$ cat config.mk
export PLATFORM = ihp-sg13g2
export DESIGN_NAME = param_loader_flat
export DESIGN_NICKNAME = d
export VERILOG_FILES = /design/src/rtl/bnn_pkg.sv /design/src/rtl/param_loader_if.sv /design/src/rtl/param_piso.sv /design/src/rtl/param_loader.sv /design/src/flat_wrapper.sv
export SDC_FILE = /design/constraint.sdc
export NUM_CORES = 1
export LEC_CHECK = 0
export ABC_CLOCK_PERIOD_IN_PS = 2650
export BUFFER_PORTS_ARGS = -buffer_cell sg13g2_buf_2
export CORE_MARGIN = 22
export CORE_UTILIZATION = 50
export CTS_CLUSTER_DIAMETER = 60
export CTS_CLUSTER_SIZE = 7
export DETAILED_ROUTE_END_ITERATION = 6
export PLACE_DENSITY = 0.73
export SLEW_MARGIN = 25
export SYNTH_ARGS = -nofsm -noshare
export SYNTH_HDL_FRONTEND = slang
export SYNTH_HIERARCHICAL = 1
export SYNTH_SLANG_ARGS = --single-unit
$ cat constraint.sdc
create_clock -name clk -period 2.65 [get_ports clk]
set_input_delay 0.265 -clock clk [delete_from_list [all_inputs] [get_ports clk]]
set_output_delay 0.265 -clock clk [all_outputs]
set_load 0.02 [all_outputs]
$ cat src/rtl/bnn_pkg.sv
// bnn_pkg: shared types and helpers for the neuron parameter loader.
//   state_t      - loader FSM states
//   DEF_BYTE_W   - default width of the parallel parameter input
//   bytes_needed - ceil(chain_bits / byte_w), bytes consumed per load
package bnn_pkg;
   typedef enum logic [2:0] {IDLE, WAIT_BYTE, SHIFT, CHECK, FINISH} state_t;
   localparam int DEF_BYTE_W = 8;
   function automatic int bytes_needed(input int chain_bits, input int byte_w);
      return (chain_bits + byte_w - 1) / byte_w;
   endfunction
endpackage

$ cat src/rtl/param_loader_if.sv
// param_loader_if: byte valid/ready handshake into the parameter loader.
//   byte_in    - parameter byte, MSB shifted first
//   byte_valid - byte_in is valid (source side)
//   byte_ready - loader takes byte_in this cycle (loader side)
//   master: byte source; slave: the loader
interface param_loader_if #(parameter int BYTE_W = bnn_pkg::DEF_BYTE_W) ();
   logic [BYTE_W-1:0] byte_in;
   logic              byte_valid;
   logic              byte_ready;
   modport master (output byte_in, byte_valid, input byte_ready);
   modport slave (input byte_in, byte_valid, output byte_ready);
endinterface

$ cat src/rtl/param_piso.sv
// param_piso: W-bit parallel-in/serial-out register, MSB first.
//   clk, rst_n - clock, synchronous active-low reset
//   load, d    - capture d
//   shift      - shift left, zero fill
//   clr        - clear contents (takes priority over load/shift)
//   msb        - registered serial output, q[W-1]
module param_piso #(parameter int W = 8) (
   input  logic         clk,
   input  logic         rst_n,
   input  logic         load,
   input  logic         shift,
   input  logic         clr,
   input  logic [W-1:0] d,
   output logic         msb
);
   logic [W-1:0] q;
   always_ff @(posedge clk)
      if (!rst_n || clr) q <= '0;
      else if (load) q <= d;
      else if (shift) q <= q << 1;
   assign msb = q[W-1];
endmodule

$ cat src/rtl/param_loader.sv
// param_loader: serialises parameter bytes MSB-first onto the neuron chain,
// holding setup high for exactly CHAIN_BITS cycles per load.
//   clk, rst_n - clock, synchronous active-low reset
//   start      - single-cycle load request (ignored unless idle)
//   bus        - byte_in/byte_valid/byte_ready handshake (slave)
//   setup      - chain shift enable
//   param_out  - serial bit into the first neuron
//   busy       - load in progress
//   done       - one-cycle completion pulse
//   loaded     - chain holds a complete parameter set
//   csum_err   - checksum mismatch (constant 0 unless checksum build)
// Optional: define PARAM_LOADER_CHECKSUM_EN to accept a trailing XOR
// checksum byte in a CHECK state before completion.
module param_loader import bnn_pkg::*; #(
   parameter int CHAIN_BITS = 88,
   parameter int BYTE_W     = DEF_BYTE_W
) (
   input  logic            clk,
   input  logic            rst_n,
   input  logic            start,
   param_loader_if.slave   bus,
   output logic            setup,
   output logic            param_out,
   output logic            busy,
   output logic            done,
   output logic            loaded,
   output logic            csum_err
);
   localparam int CW = $clog2(CHAIN_BITS + 1);
   localparam int IW = BYTE_W > 1 ? $clog2(BYTE_W) : 1;
`ifdef PARAM_LOADER_CHECKSUM_EN
   localparam state_t END_ST = CHECK;
`else
   localparam state_t END_ST = FINISH;
`endif
   state_t        state, nxt;
   logic [CW-1:0] cnt;
   logic [IW-1:0] idx;
   logic          accept, shifting, chain_end, byte_end, go;
   assign bus.byte_ready = state == WAIT_BYTE || state == CHECK;
   assign accept    = bus.byte_valid && bus.byte_ready;
   assign shifting  = state == SHIFT;
   assign chain_end = shifting && cnt == CW'(CHAIN_BITS - 1);
   assign byte_end  = idx == IW'(BYTE_W - 1);
   assign go        = state == IDLE && start;
   always_comb begin
      nxt = state;
      case (state)
         IDLE:      nxt = start ? WAIT_BYTE : IDLE;
         WAIT_BYTE: nxt = accept ? SHIFT : WAIT_BYTE;
         SHIFT:     nxt = chain_end ? END_ST : (byte_end ? WAIT_BYTE : SHIFT);
         CHECK:     nxt = accept ? FINISH : CHECK;
         FINISH:    nxt = IDLE;
         default:   nxt = IDLE;
      endcase
   end
   // Outputs are registered from the next state so they line up with the
   // state they describe: setup is high in exactly the SHIFT cycles.
   always_ff @(posedge clk)
      if (!rst_n) begin
         state  <= IDLE;
         cnt    <= '0;
         idx    <= '0;
         setup  <= 1'b0;
         busy   <= 1'b0;
         done   <= 1'b0;
         loaded <= 1'b0;
      end else begin
         state  <= nxt;
         setup  <= nxt == SHIFT;
         busy   <= nxt == WAIT_BYTE || nxt == SHIFT || nxt == CHECK;
         done   <= nxt == FINISH;
         loaded <= go ? 1'b0 : (nxt == FINISH ? 1'b1 : loaded);
         cnt    <= go ? '0 : (shifting ? cnt + CW'(1) : cnt);
         idx    <= go || (shifting && byte_end) ? '0 : (shifting ? idx + IW'(1) : idx);
      end
   // Cleared on the final chain bit so a partially shifted byte never
   // leaks its discarded bits onto param_out.
   param_piso #(.W(BYTE_W)) u_piso (
      .clk   (clk),
      .rst_n (rst_n),
      .load  (accept && state == WAIT_BYTE),
      .shift (shifting),
      .clr   (chain_end),
      .d     (bus.byte_in),
      .msb   (param_out)
   );
`ifdef PARAM_LOADER_CHECKSUM_EN
   logic [BYTE_W-1:0] xsum;
   always_ff @(posedge clk)
      if (!rst_n || go) begin
         xsum     <= '0;
         csum_err <= 1'b0;
      end else if (accept && state == WAIT_BYTE) xsum <= xsum ^ bus.byte_in;
      else if (accept && state == CHECK) csum_err <= bus.byte_in != xsum;
`else
   assign csum_err = 1'b0;
`endif
endmodule

$ cat src/flat_wrapper.sv
// flat-port wrapper written by rule: the top's interface ports become plain ports
module param_loader_flat import bnn_pkg::*;
#(
   parameter int CHAIN_BITS = 88,
   parameter int BYTE_W     = DEF_BYTE_W
)
  (clk, rst_n, start, setup, param_out, busy, done, loaded, csum_err, bus_byte_in, bus_byte_valid, bus_byte_ready);
  param_loader_if #(.BYTE_W(BYTE_W)) bus_i ();
  input  logic clk;
  input  logic rst_n;
  input  logic start;
  output logic setup;
  output logic param_out;
  output logic busy;
  output logic done;
  output logic loaded;
  output logic csum_err;
  input wire logic [$bits(bus_i.byte_in)-1:0] bus_byte_in;
  input wire logic [$bits(bus_i.byte_valid)-1:0] bus_byte_valid;
  output wire logic [$bits(bus_i.byte_ready)-1:0] bus_byte_ready;
  assign bus_i.byte_in = bus_byte_in;
  assign bus_i.byte_valid = bus_byte_valid;
  assign bus_byte_ready = bus_i.byte_ready;
  param_loader #(.CHAIN_BITS(CHAIN_BITS), .BYTE_W(BYTE_W)) u_core (.clk(clk), .rst_n(rst_n), .start(start), .bus(bus_i), .setup(setup), .param_out(param_out), .busy(busy), .done(done), .loaded(loaded), .csum_err(csum_err));
endmodule
==> out/summary.txt, run 1 <==
status - finished clean
hold-fix buffer count after cts - 0
I/O pin count - 19
Reg power frac - 0.752
GP Congestion - 0.485
CP endpoint kind - flip-flop
reg2reg end - u_core/u_piso/q[0]$_SDFFE_PP0P_
Area Overhead vs Synth - 12.9%
part of the Yosys area used for sequential elements - 0.511
GRT Total Usage - 0.0408
launching element type of the critical path - flip-flop
post-CTS setup buffer count - 0
P_int - 567 uW
worst r2r path cells - 9
Setup-failing EPs final - 0
share of layout cells above drive strength 1 - 0.129
Worst Max-Slew Pin Slew - 273 ps
Switching Share - 0.162
GR Overflow Total - 0
Post-CTS Resized - 0
H-tree depth - 2
total power - 677 uW
hold crit path type - input port to flip-flop
Setup Crit Path Kind - flip-flop to flip-flop
Die ar. - 12500 um^2
CTS tree - done
Hold EP - u_core/u_piso/q[0]$_SDFFE_PP0P_
Initial DRC Count - 46
Root Buffer - buf_2
Leak Pwr - 0.116 uW
clock sink total - 24
Critical Path RT - 2740 ps
Metal4 WL - 78 um
largest family of logic cells by synthesized area - simple AND/OR/NAND/NOR gates
router iterations before antenna repair - 4
Compound-Gate Fraction of Synth Area - 0.0686
hold_sp - bus_byte_in[0]
Post-Syn Area - 2300 um^2
Tmin final - 1350 ps
routed wl Metal3 - 1530 um
final WL - 3340 um
antenna violations before repair - 0
placed cells - 173
Hold Path Stages - 3
Avg Cell Area, Syn - 17.2 um^2
clk buf depth - 2
Filler Cell Count - 249
Setup TNS - 0 ps
final std cells w/o fill - 178
pin count of the biggest net entering global routing - 9
Clk pwr share - 0.160
crit-path max FO - 8
Core ar. - 4350 um^2
DP HPWL - 2650 um
synth warn - 5
max-fanout violation count - 0
first-pass GRT wire length - 5570 um
Clock Skews - 5.38 ps
Comb power frac - 0.088
Port-buffer cells - 17
MaxCap Viol Count - 0
worst-skew pair later-pin latency - 200 ps
area leader, netlist - dfrbpq_1
worst r2r src - u_core/state[0]$_SDFF_PN0_
Netlist cell types - 26
register-to-register setup slack - 1300 ps
Die Height - 112 um
XOR/XNOR Fraction of Synth Area - 0.0694
post-synth top area share - 0.511
Area after DPL - 2550 um^2
Switch Pwr - 109 uW
Starting Density - 0.529
clock-pin slew on the worst setup and hold paths - 70 ps
Fin. Hold Viols - 0
Num CTS Buffers - 5
Vias - 950
drt wl/cell - 18.8 um
Post-Syn Instances - 134
Crit path arrival time - 1450 ps
VDD IR max - 1.31 mV
row cnt - 17
post-DR vias/cell - 5.34
max frequency - 739 MHz
post-route cell area - 2600 um^2
simple-gate share of the synthesized area - 0.223
Main synth FF type - dfrbpq_1
Final Slew Violations - 0
Die X - 112 um
PwrDens - 261 nW/um^2
tap cell count - 0
slew margin rel. - 0.891
fin crit share - 0.511
# DRC - 0
commonest non-fill, non-tap cells in the layout - dfrbpq_1, tiehi, buf_2
ant diodes - 0
Synth area leaders - dfrbpq_1, nor2_1, mux2_1
RSZ-0062 raised after global routing - no
#FFs+latches synth - 24
nets - 192
vias in the first global route - 996
mux share of post-synthesis cell area - 0.0552
antenna viol nets, final - 0
WL Metal2 - 1740 um
==> cell usage after synthesis, drive strengths merged, types with 5 or more instances <==
master and number:
nand2b 10, mux2 7, a21oi 5, nand4 5, nor2 20, o21ai 10
nand3 8, nor2b 5, dfrbpq 24, xor2 7, inv 7, buf 6
==> flip-flops by register name (all words and copies together), names as in the netlist <==
signal           count
u_core/u_piso/q      8
u_core/state         2
u_core/loaded        1
u_core/setup         1
u_core/busy          1
u_core/idx           3
u_core/done          1
u_core/cnt           7
==> worst max-delay path: stages (launching register included) <==
cell and delay [ps]:
dfrbpq_1 240, nor2b_1 200, nand2_1 80, or2_1 120
inv_1 70, buf_1 150, buf_1 180, nor2b_1 70
a22oi_1 80, nor2_1 40
==> worst max path at each step <==
stage,slack (ps),to,from,cells past startpoint
global placement,1410,u_core/u_piso/q[1]$_SDFFE_PP0P_,u_core/state[0]$_SDFF_PN0_,9
detailed placement,1330,u_core/u_piso/q[0]$_SDFFE_PP0P_,u_core/state[0]$_SDFF_PN0_,9
CTS,1300,u_core/u_piso/q[0]$_SDFFE_PP0P_,u_core/state[0]$_SDFF_PN0_,9
finish,1300,u_core/u_piso/q[0]$_SDFFE_PP0P_,u_core/state[0]$_SDFF_PN0_,9
floorplan,1500,u_core/u_piso/q[1]$_SDFFE_PP0P_,u_core/state[0]$_SDFF_PN0_,8
global route,1180,u_core/u_piso/q[1]$_SDFFE_PP0P_,u_core/state[0]$_SDFF_PN0_,9
==> final cells by class <==
| cell class | count | area, um^2 | share of cell area |
|---|---|---|---|
| sequential | 24 | 1180 | 0.453 |
| inverter | 7 | 38.1 | 0.0147 |
| tie | 25 | 181 | 0.0699 |
| timing repair buffer | 23 | 198 | 0.0762 |
| multi-input combinational | 94 | 958 | 0.369 |
| clock buffer | 5 | 45.4 | 0.0175 |
==> stage by stage <==
step | util | setup slack [ps] | hold WS [ps]
6_report | 0.597 | 1300 | 269
5_1_grt | 0.597 | 1180 | 248
4_1_cts | 0.597 | 1300 | 257
3_5_place_dp | 0.587 | 1330 | 317
3_3_place_gp | 0.587 | 1410 | 315
2_1_floorplan | - | 1500 | 298
==> routing by layer <==
metal   vias up  part of all wire  track usage
Metal4        2             0.023            0
Metal5        -           0.00060            0
Metal1      524                 -            -
Metal3       28              0.46       0.0669
Metal2      396              0.52        0.101
==> logic make-up after synthesis <==
logic type | after synthesis
and+or+nand+nor | 59
DFF | 24
AOI/OAI and AO/OA | 17
buffers and inverters | 13
xor gates and xnor gates | 11
muxes | 7
other | 3
==> power by group through the flow <==
| stage | sequential (uW) | clock (uW) | combinational (uW) |
|---|---|---|---|
| 3_5_place_dp | 518 | 0 | 58.9 |
| 3_3_place_gp | 518 | 0 | 57.6 |
| 5_1_grt | 509 | 124 | 66.3 |
| 6_report | 509 | 108 | 59.6 |
| 2_1_floorplan | 518 | 0 | 46.3 |
| 4_1_cts | 509 | 113 | 59.5 |
No activity file was read; power rests on OpenSTA's default activity.
==> run 2, diff against run 1 <==
Settings changed: ABC_CLOCK_PERIOD_IN_PS 2650 to 1300.
Clock period 2.65 ns to 1.3 ns, I/O delays scaled along.
==> out/summary.txt, run 2 (synthesized netlist as in run 1, its figures left out) <==
Leak Pwr - 0.118 uW (+1.1%)
clk buf depth - 2 (unchanged)
DP HPWL - 2790 um (+5.2%)
commonest non-fill, non-tap cells in the layout - dfrbpq_1, tiehi, buf_2
Final Slew Violations - 0 (unchanged)
Die X - 112 um (unchanged)
first-pass GRT wire length - 5810 um (+4.4%)
fin crit share - 0.902 (+0.391)
Largest stage delay, worst path - 230 ps (about the same)
crit-path max FO - 8 (unchanged)
I/O pin count - 19 (unchanged)
CP cell instances - nor2_2 > and2_1 > buf_8 > mux2_1 > o21ai_1 > nor2_1
Hold Slack - 134 ps (-135 ps)
Switching Share - 0.163 (+0.00175)
Core ar. - 4350 um^2 (unchanged)
Critical Path RT - 1380 ps (-1360 ps)
WL Metal2 - 1850 um (+6.5%)
Port-buffer cells - 17 (unchanged)
Top reg by flops - u_core/u_piso/q
CP endpoint kind - flip-flop
GR Overflow Total - 0 (unchanged)
ant diodes - 0 (unchanged)
P_int - 1160 uW (+100%)
routed wl Metal3 - 1600 um (+4.7%)
Num CTS Buffers - 5 (unchanged)
nets - 193 (+0.52%)
hold crit path type - input port to flip-flop
PwrDens - 529 nW/um^2 (+100%)
Vias - 952 (+0.21%)
CTS tree - done
# DRC - 0 (unchanged)
max frequency - 853 MHz (+15%)
Switch Pwr - 227 uW (+110%)
pin count of the biggest net entering global routing - 9 (unchanged)
Reg power frac - 0.748 (-0.004)
status - finished clean
Worst Max-Slew Pin Slew - 248 ps (-25.2 ps)
Tmin final - 1170 ps (-181 ps)
Metal4 WL - 55 um (-29%)
RSZ-0062 raised after global routing - no
clock sink total - 24 (unchanged)
Root Buffer - buf_2
slew margin rel. - 0.901 (+0.0100)
tap cell count - 0 (unchanged)
Clk pwr share - 0.160 (about the same)
launching element type of the critical path - flip-flop
Crit path arrival time - 1250 ps (-200 ps)
VDD IR max - 4.03 mV (+210%)
GRT Total Usage - 0.0422 (+0.00142)
Area Overhead vs Synth - 14.1%
Setup TNS - 0 ps (unchanged)
fin util - 0.604 (+0.00667)
Area after DPL - 2570 um^2 (+0.92%)
GP Congestion - 0.493 (+1.5%)
final WL - 3500 um (+4.7%)
drt wl/cell - 19.6 um (+4.1%)
register-to-register setup slack - 130 ps (-1170 ps)
H-tree depth - 2 (unchanged)
worst-skew pair later-pin latency - 200 ps (about the same)
router iterations before antenna repair - 4 (unchanged)
share of layout cells above drive strength 1 - 0.145 (+0.0160)
antenna viol nets, final - 0 (unchanged)
Setup Crit Path Kind - flip-flop to flip-flop
clock-pin slew on the worst setup and hold paths - 60 ps (about the same)
vias in the first global route - 1041 (+4.5%)
uppermost layer routed - Metal4
Setup-failing EPs final - 0 (unchanged)
MaxCap Viol Count - 0 (unchanged)
row cnt - 17 (unchanged)
Initial DRC Count - 57 (+24%)
Die ar. - 12500 um^2 (unchanged)
Comb power frac - 0.092 (+0.004)
crit path max-delay cell type - dfrbpq_1
antenna violations before repair - 0 (unchanged)
hold-fix buffer count after cts - 0 (unchanged)
max-fanout violation count - 0 (unchanged)
post-route cell area - 2630 um^2 (+1.1%)
max FFs per register - 8 (unchanged)
Starting Density - 0.529 (unchanged)
Die Height - 112 um (unchanged)
Top Registers - u_core/u_piso/q (8), u_core/cnt (7), u_core/idx (3)
post-DR vias/cell - 5.32 (-0.35%)
Clock Skews - 4.51 ps (-0.868 ps)
Fin. Hold Viols - 0 (unchanged)
-- run 2: cell types whose count changed in the layout (fill, tap and decap cells not counted), sizes merged --
cell  delta
buf      +1
-- run 2: stage by stage --
stage,setup slack (ps),power [uW],instances
finish,128,1390,179
global route,53.5,1440,179
CTS,45.4,1400,179
detailed placement,67.1,1180,174
global placement,221,1180,174
floorplan,145,1150,156
-- run 2: path summary, 6_finish.rpt --
path	to	cells after the start	from
setup / recovery	u_core/u_piso/q[1]$_SDFFE_PP0P_	6	u_core/state[0]$_SDFF_PN0_
hold / removal	u_core/u_piso/q[0]$_SDFFE_PP0P_	3	bus_byte_in[0]
setup reg to reg	u_core/u_piso/q[1]$_SDFFE_PP0P_	6	u_core/state[0]$_SDFF_PN0_
hold reg to reg	u_core/state[0]$_SDFF_PN0_	2	u_core/idx[2]$_SDFFE_PP0P_
-- run 2: area by class of cell --
class | count | area (um^2)
clock buffer | 5 | 45.4
fill | 241 | 1720
inverter | 7 | 38.1
multi-input combinational | 94 | 962
sequential | 24 | 1180
tie | 25 | 181
timing repair buffer | 24 | 223
-- run 2: layer usage --
layer / GRT usage / vias up
Metal4: 0 / 0
Metal3: 0.0718 / 14
Metal1: - / 524
Metal2: 0.101 / 414
Metal5: 0 / -
-- run 2: power groups by stage --
stage | Sequential (uW) | Combinational (uW) | Clock (uW)
after global placement | 1060 | 121 | 0
after global routing | 1040 | 142 | 260
after CTS | 1040 | 125 | 236
final | 1040 | 128 | 222
after floorplan | 1060 | 94.4 | 0
after detailed placement | 1060 | 125 | 0
-- run 2: worst max-delay path: cells and delay by family (launching register included) --
| kind | cells | cell delay (ps) |
|---|---|---|
| flops | 1 | 230 |
| buf+inv | 1 | 140 |
| simple gates | 3 | 420 |
| compound gates | 1 | 110 |
| mux | 1 | 160 |
-- run 2: what timing repair did --
action,4_1_cts,5_1_grt
setup buffers,0,0
resized for setup,0,2
setup endpoints to repair,0,6
==> run 3, diff against run 2 <==
Settings changed: ABC_CLOCK_PERIOD_IN_PS 1300 to 1500, REMOVE_ABC_BUFFERS from default to 1.
Clock period 1.3 ns to 1.5 ns, I/O delays scaled along.
==> out/summary.txt, run 3 (synthesized netlist as in run 1, its figures left out) <==
status - finished clean
launching element type of the critical path - flip-flop
crit-path max FO - 8 (unchanged)
antenna viol nets, final - 0 (unchanged)
pin count of the biggest net entering global routing - 9 (unchanged)
H-tree depth - 2 (unchanged)
Critical Path RT - 1580 ps (+200 ps)
Largest stage delay, worst path - 240 ps (about the same)
crit path max-delay cell type - dfrbpq_1
Post-CTS Resized - 0 (unchanged)
router iterations before antenna repair - 2 (-2)
share of layout cells above drive strength 1 - 0.135 (-0.0104)
fin crit share - 0.795 (-0.107)
Fin. Hold Viols - 0 (unchanged)
Setup Crit Path Kind - flip-flop to flip-flop
final WL - 3270 um (-6.5%)
max FFs per register - 8 (unchanged)
Num CTS Buffers - 5 (unchanged)
hold crit path type - input port to flip-flop
Top Registers - u_core/u_piso/q (8), u_core/cnt (7), u_core/idx (3)
antenna violations before repair - 0 (unchanged)
clk buf depth - 2 (unchanged)
worst-skew pair later-pin latency - 190 ps (about the same)
clock sink total - 24 (unchanged)
placed cells - 173 (-0.57%)
drt wl/cell - 18.4 um (-6.0%)
CP endpoint kind - flip-flop
Leak Pwr - 0.117 uW (-0.39%)
Setup-failing EPs final - 0 (unchanged)
VDD IR max - 3.44 mV (-15%)
slew margin rel. - 0.892 (-0.00934)
GR Overflow Total - 0 (unchanged)
GRT Total Usage - 0.0390 (-0.00316)
Crit path arrival time - 1270 ps (+20 ps)
Die Height - 112 um (unchanged)
vias in the first global route - 990 (-4.9%)
Top reg by flops - u_core/u_piso/q
RSZ-0062 raised after global routing - no
clock-pin slew on the worst setup and hold paths - 60 ps (about the same)
Area Overhead vs Synth - 12.9%
Tmin final - 1190 ps (+19.8 ps)
CTS tree - done
I/O pin count - 19 (unchanged)
Buf/Inv on CP - 2 (+1)
commonest non-fill, non-tap cells in the layout - dfrbpq_1, tiehi, buf_2
CP delay by family, top - simple AND/OR/NAND/NOR gates
Port-buffer cells - 17 (unchanged)
cell mode on critical path - nor2b_1
max frequency - 839 MHz (-1.7%)
DP HPWL - 2640 um (-5.4%)
first-pass GRT wire length - 5360 um (-7.7%)
row cnt - 17 (unchanged)
Vias - 928 (-2.5%)
nets - 192 (-0.52%)
# DRC - 0 (unchanged)
CP cell instances - nor2b_1 > nand2_1 > or2_1 > inv_1 > buf_1 > nor2b_1 > a22oi_1 > nor2_1
Initial DRC Count - 31 (-46%)
final std cells w/o fill - 178 (-0.56%)
Area after DPL - 2550 um^2 (-0.85%)
Final Slew Violations - 0 (unchanged)
PwrDens - 457 nW/um^2 (-13%)
Starting Density - 0.529 (unchanged)
Root Buffer - buf_2
post-route cell area - 2600 um^2 (-1.0%)
max-fanout violation count - 0 (unchanged)
tap cell count - 0 (unchanged)
post-CTS setup buffer count - 0 (unchanged)
Die ar. - 12500 um^2 (unchanged)
Worst Max-Slew Pin Slew - 271 ps (+23.4 ps)
Setup TNS - 0 ps (unchanged)
fin util - 0.597 (-0.00626)
MaxCap Viol Count - 0 (unchanged)
GP Congestion - 0.484 (-1.7%)
post-DR vias/cell - 5.21 (-2.0%)
Core ar. - 4350 um^2 (unchanged)
hold-fix buffer count after cts - 0 (unchanged)
ant diodes - 0 (unchanged)
Clock Skews - 4.58 ps (+0.0691 ps)
Die X - 112 um (unchanged)
==> run 3: cell count changes in the layout (fill, tap and decap cells not counted), sizes merged <==
cell | previous run | this run
buf | 29 | 28
==> run 3: area by class of cell <==
type	count	area (um^2)
Fill cell	246	1750
Sequential cell	24	1180
Multi-Input combinational cell	94	958
Timing Repair Buffer	23	200
Tie cell	25	181
Clock buffer	5	45.4
Inverter	7	38.1
==> run 3: worst register-to-register path: stages (launching register included) <==
cell      delay (ps)
dfrbpq_1         240
nor2b_1          200
nand2_1           80
or2_1            120
inv_1             80
buf_1            180
nor2b_1           60
a22oi_1           80
nor2_1            40
==> run 3: where the power goes <==
part | internal, uW | switching, uW | total (uW)
clock network | 66.6 | 117 | 184
logic | 47.0 | 57.9 | 105
registers | 890 | 9.92 | 900
total | 1000 | 185 | 1190
==> run 3: routing by layer <==
| metal | GRT usage | wire length (um) | up-vias |
|---|---|---|---|
| Metal5 | 0 | 0 | - |
| Metal4 | 0 | 23 | 0 |
| Metal2 | 0.0948 | 1790 | 397 |
| Metal3 | 0.0651 | 1460 | 10 |
| Metal1 | - | - | 521 |
==> run 3: path summary, 6_finish.rpt <==
check                              from                               to  slack [ps]  cells past startpoint
max          u_core/state[0]$_SDFF_PN0_  u_core/u_piso/q[0]$_SDFFE_PP0P_         310                      8
min                      bus_byte_in[0]  u_core/u_piso/q[0]$_SDFFE_PP0P_         160                      3
max reg2reg  u_core/state[0]$_SDFF_PN0_  u_core/u_piso/q[0]$_SDFFE_PP0P_         310                      8
min reg2reg  u_core/idx[2]$_SDFFE_PP0P_       u_core/state[0]$_SDFF_PN0_         340                      2
==> run 3: through the flow <==
stage               total power, uW  hold WS, ps  setup slack, ps
finish                         1190          164              308
global placement               1020          316              360
detailed placement             1020          318              320
floorplan                       984          275              358
global route                   1230          147              157
CTS                            1200          152              303
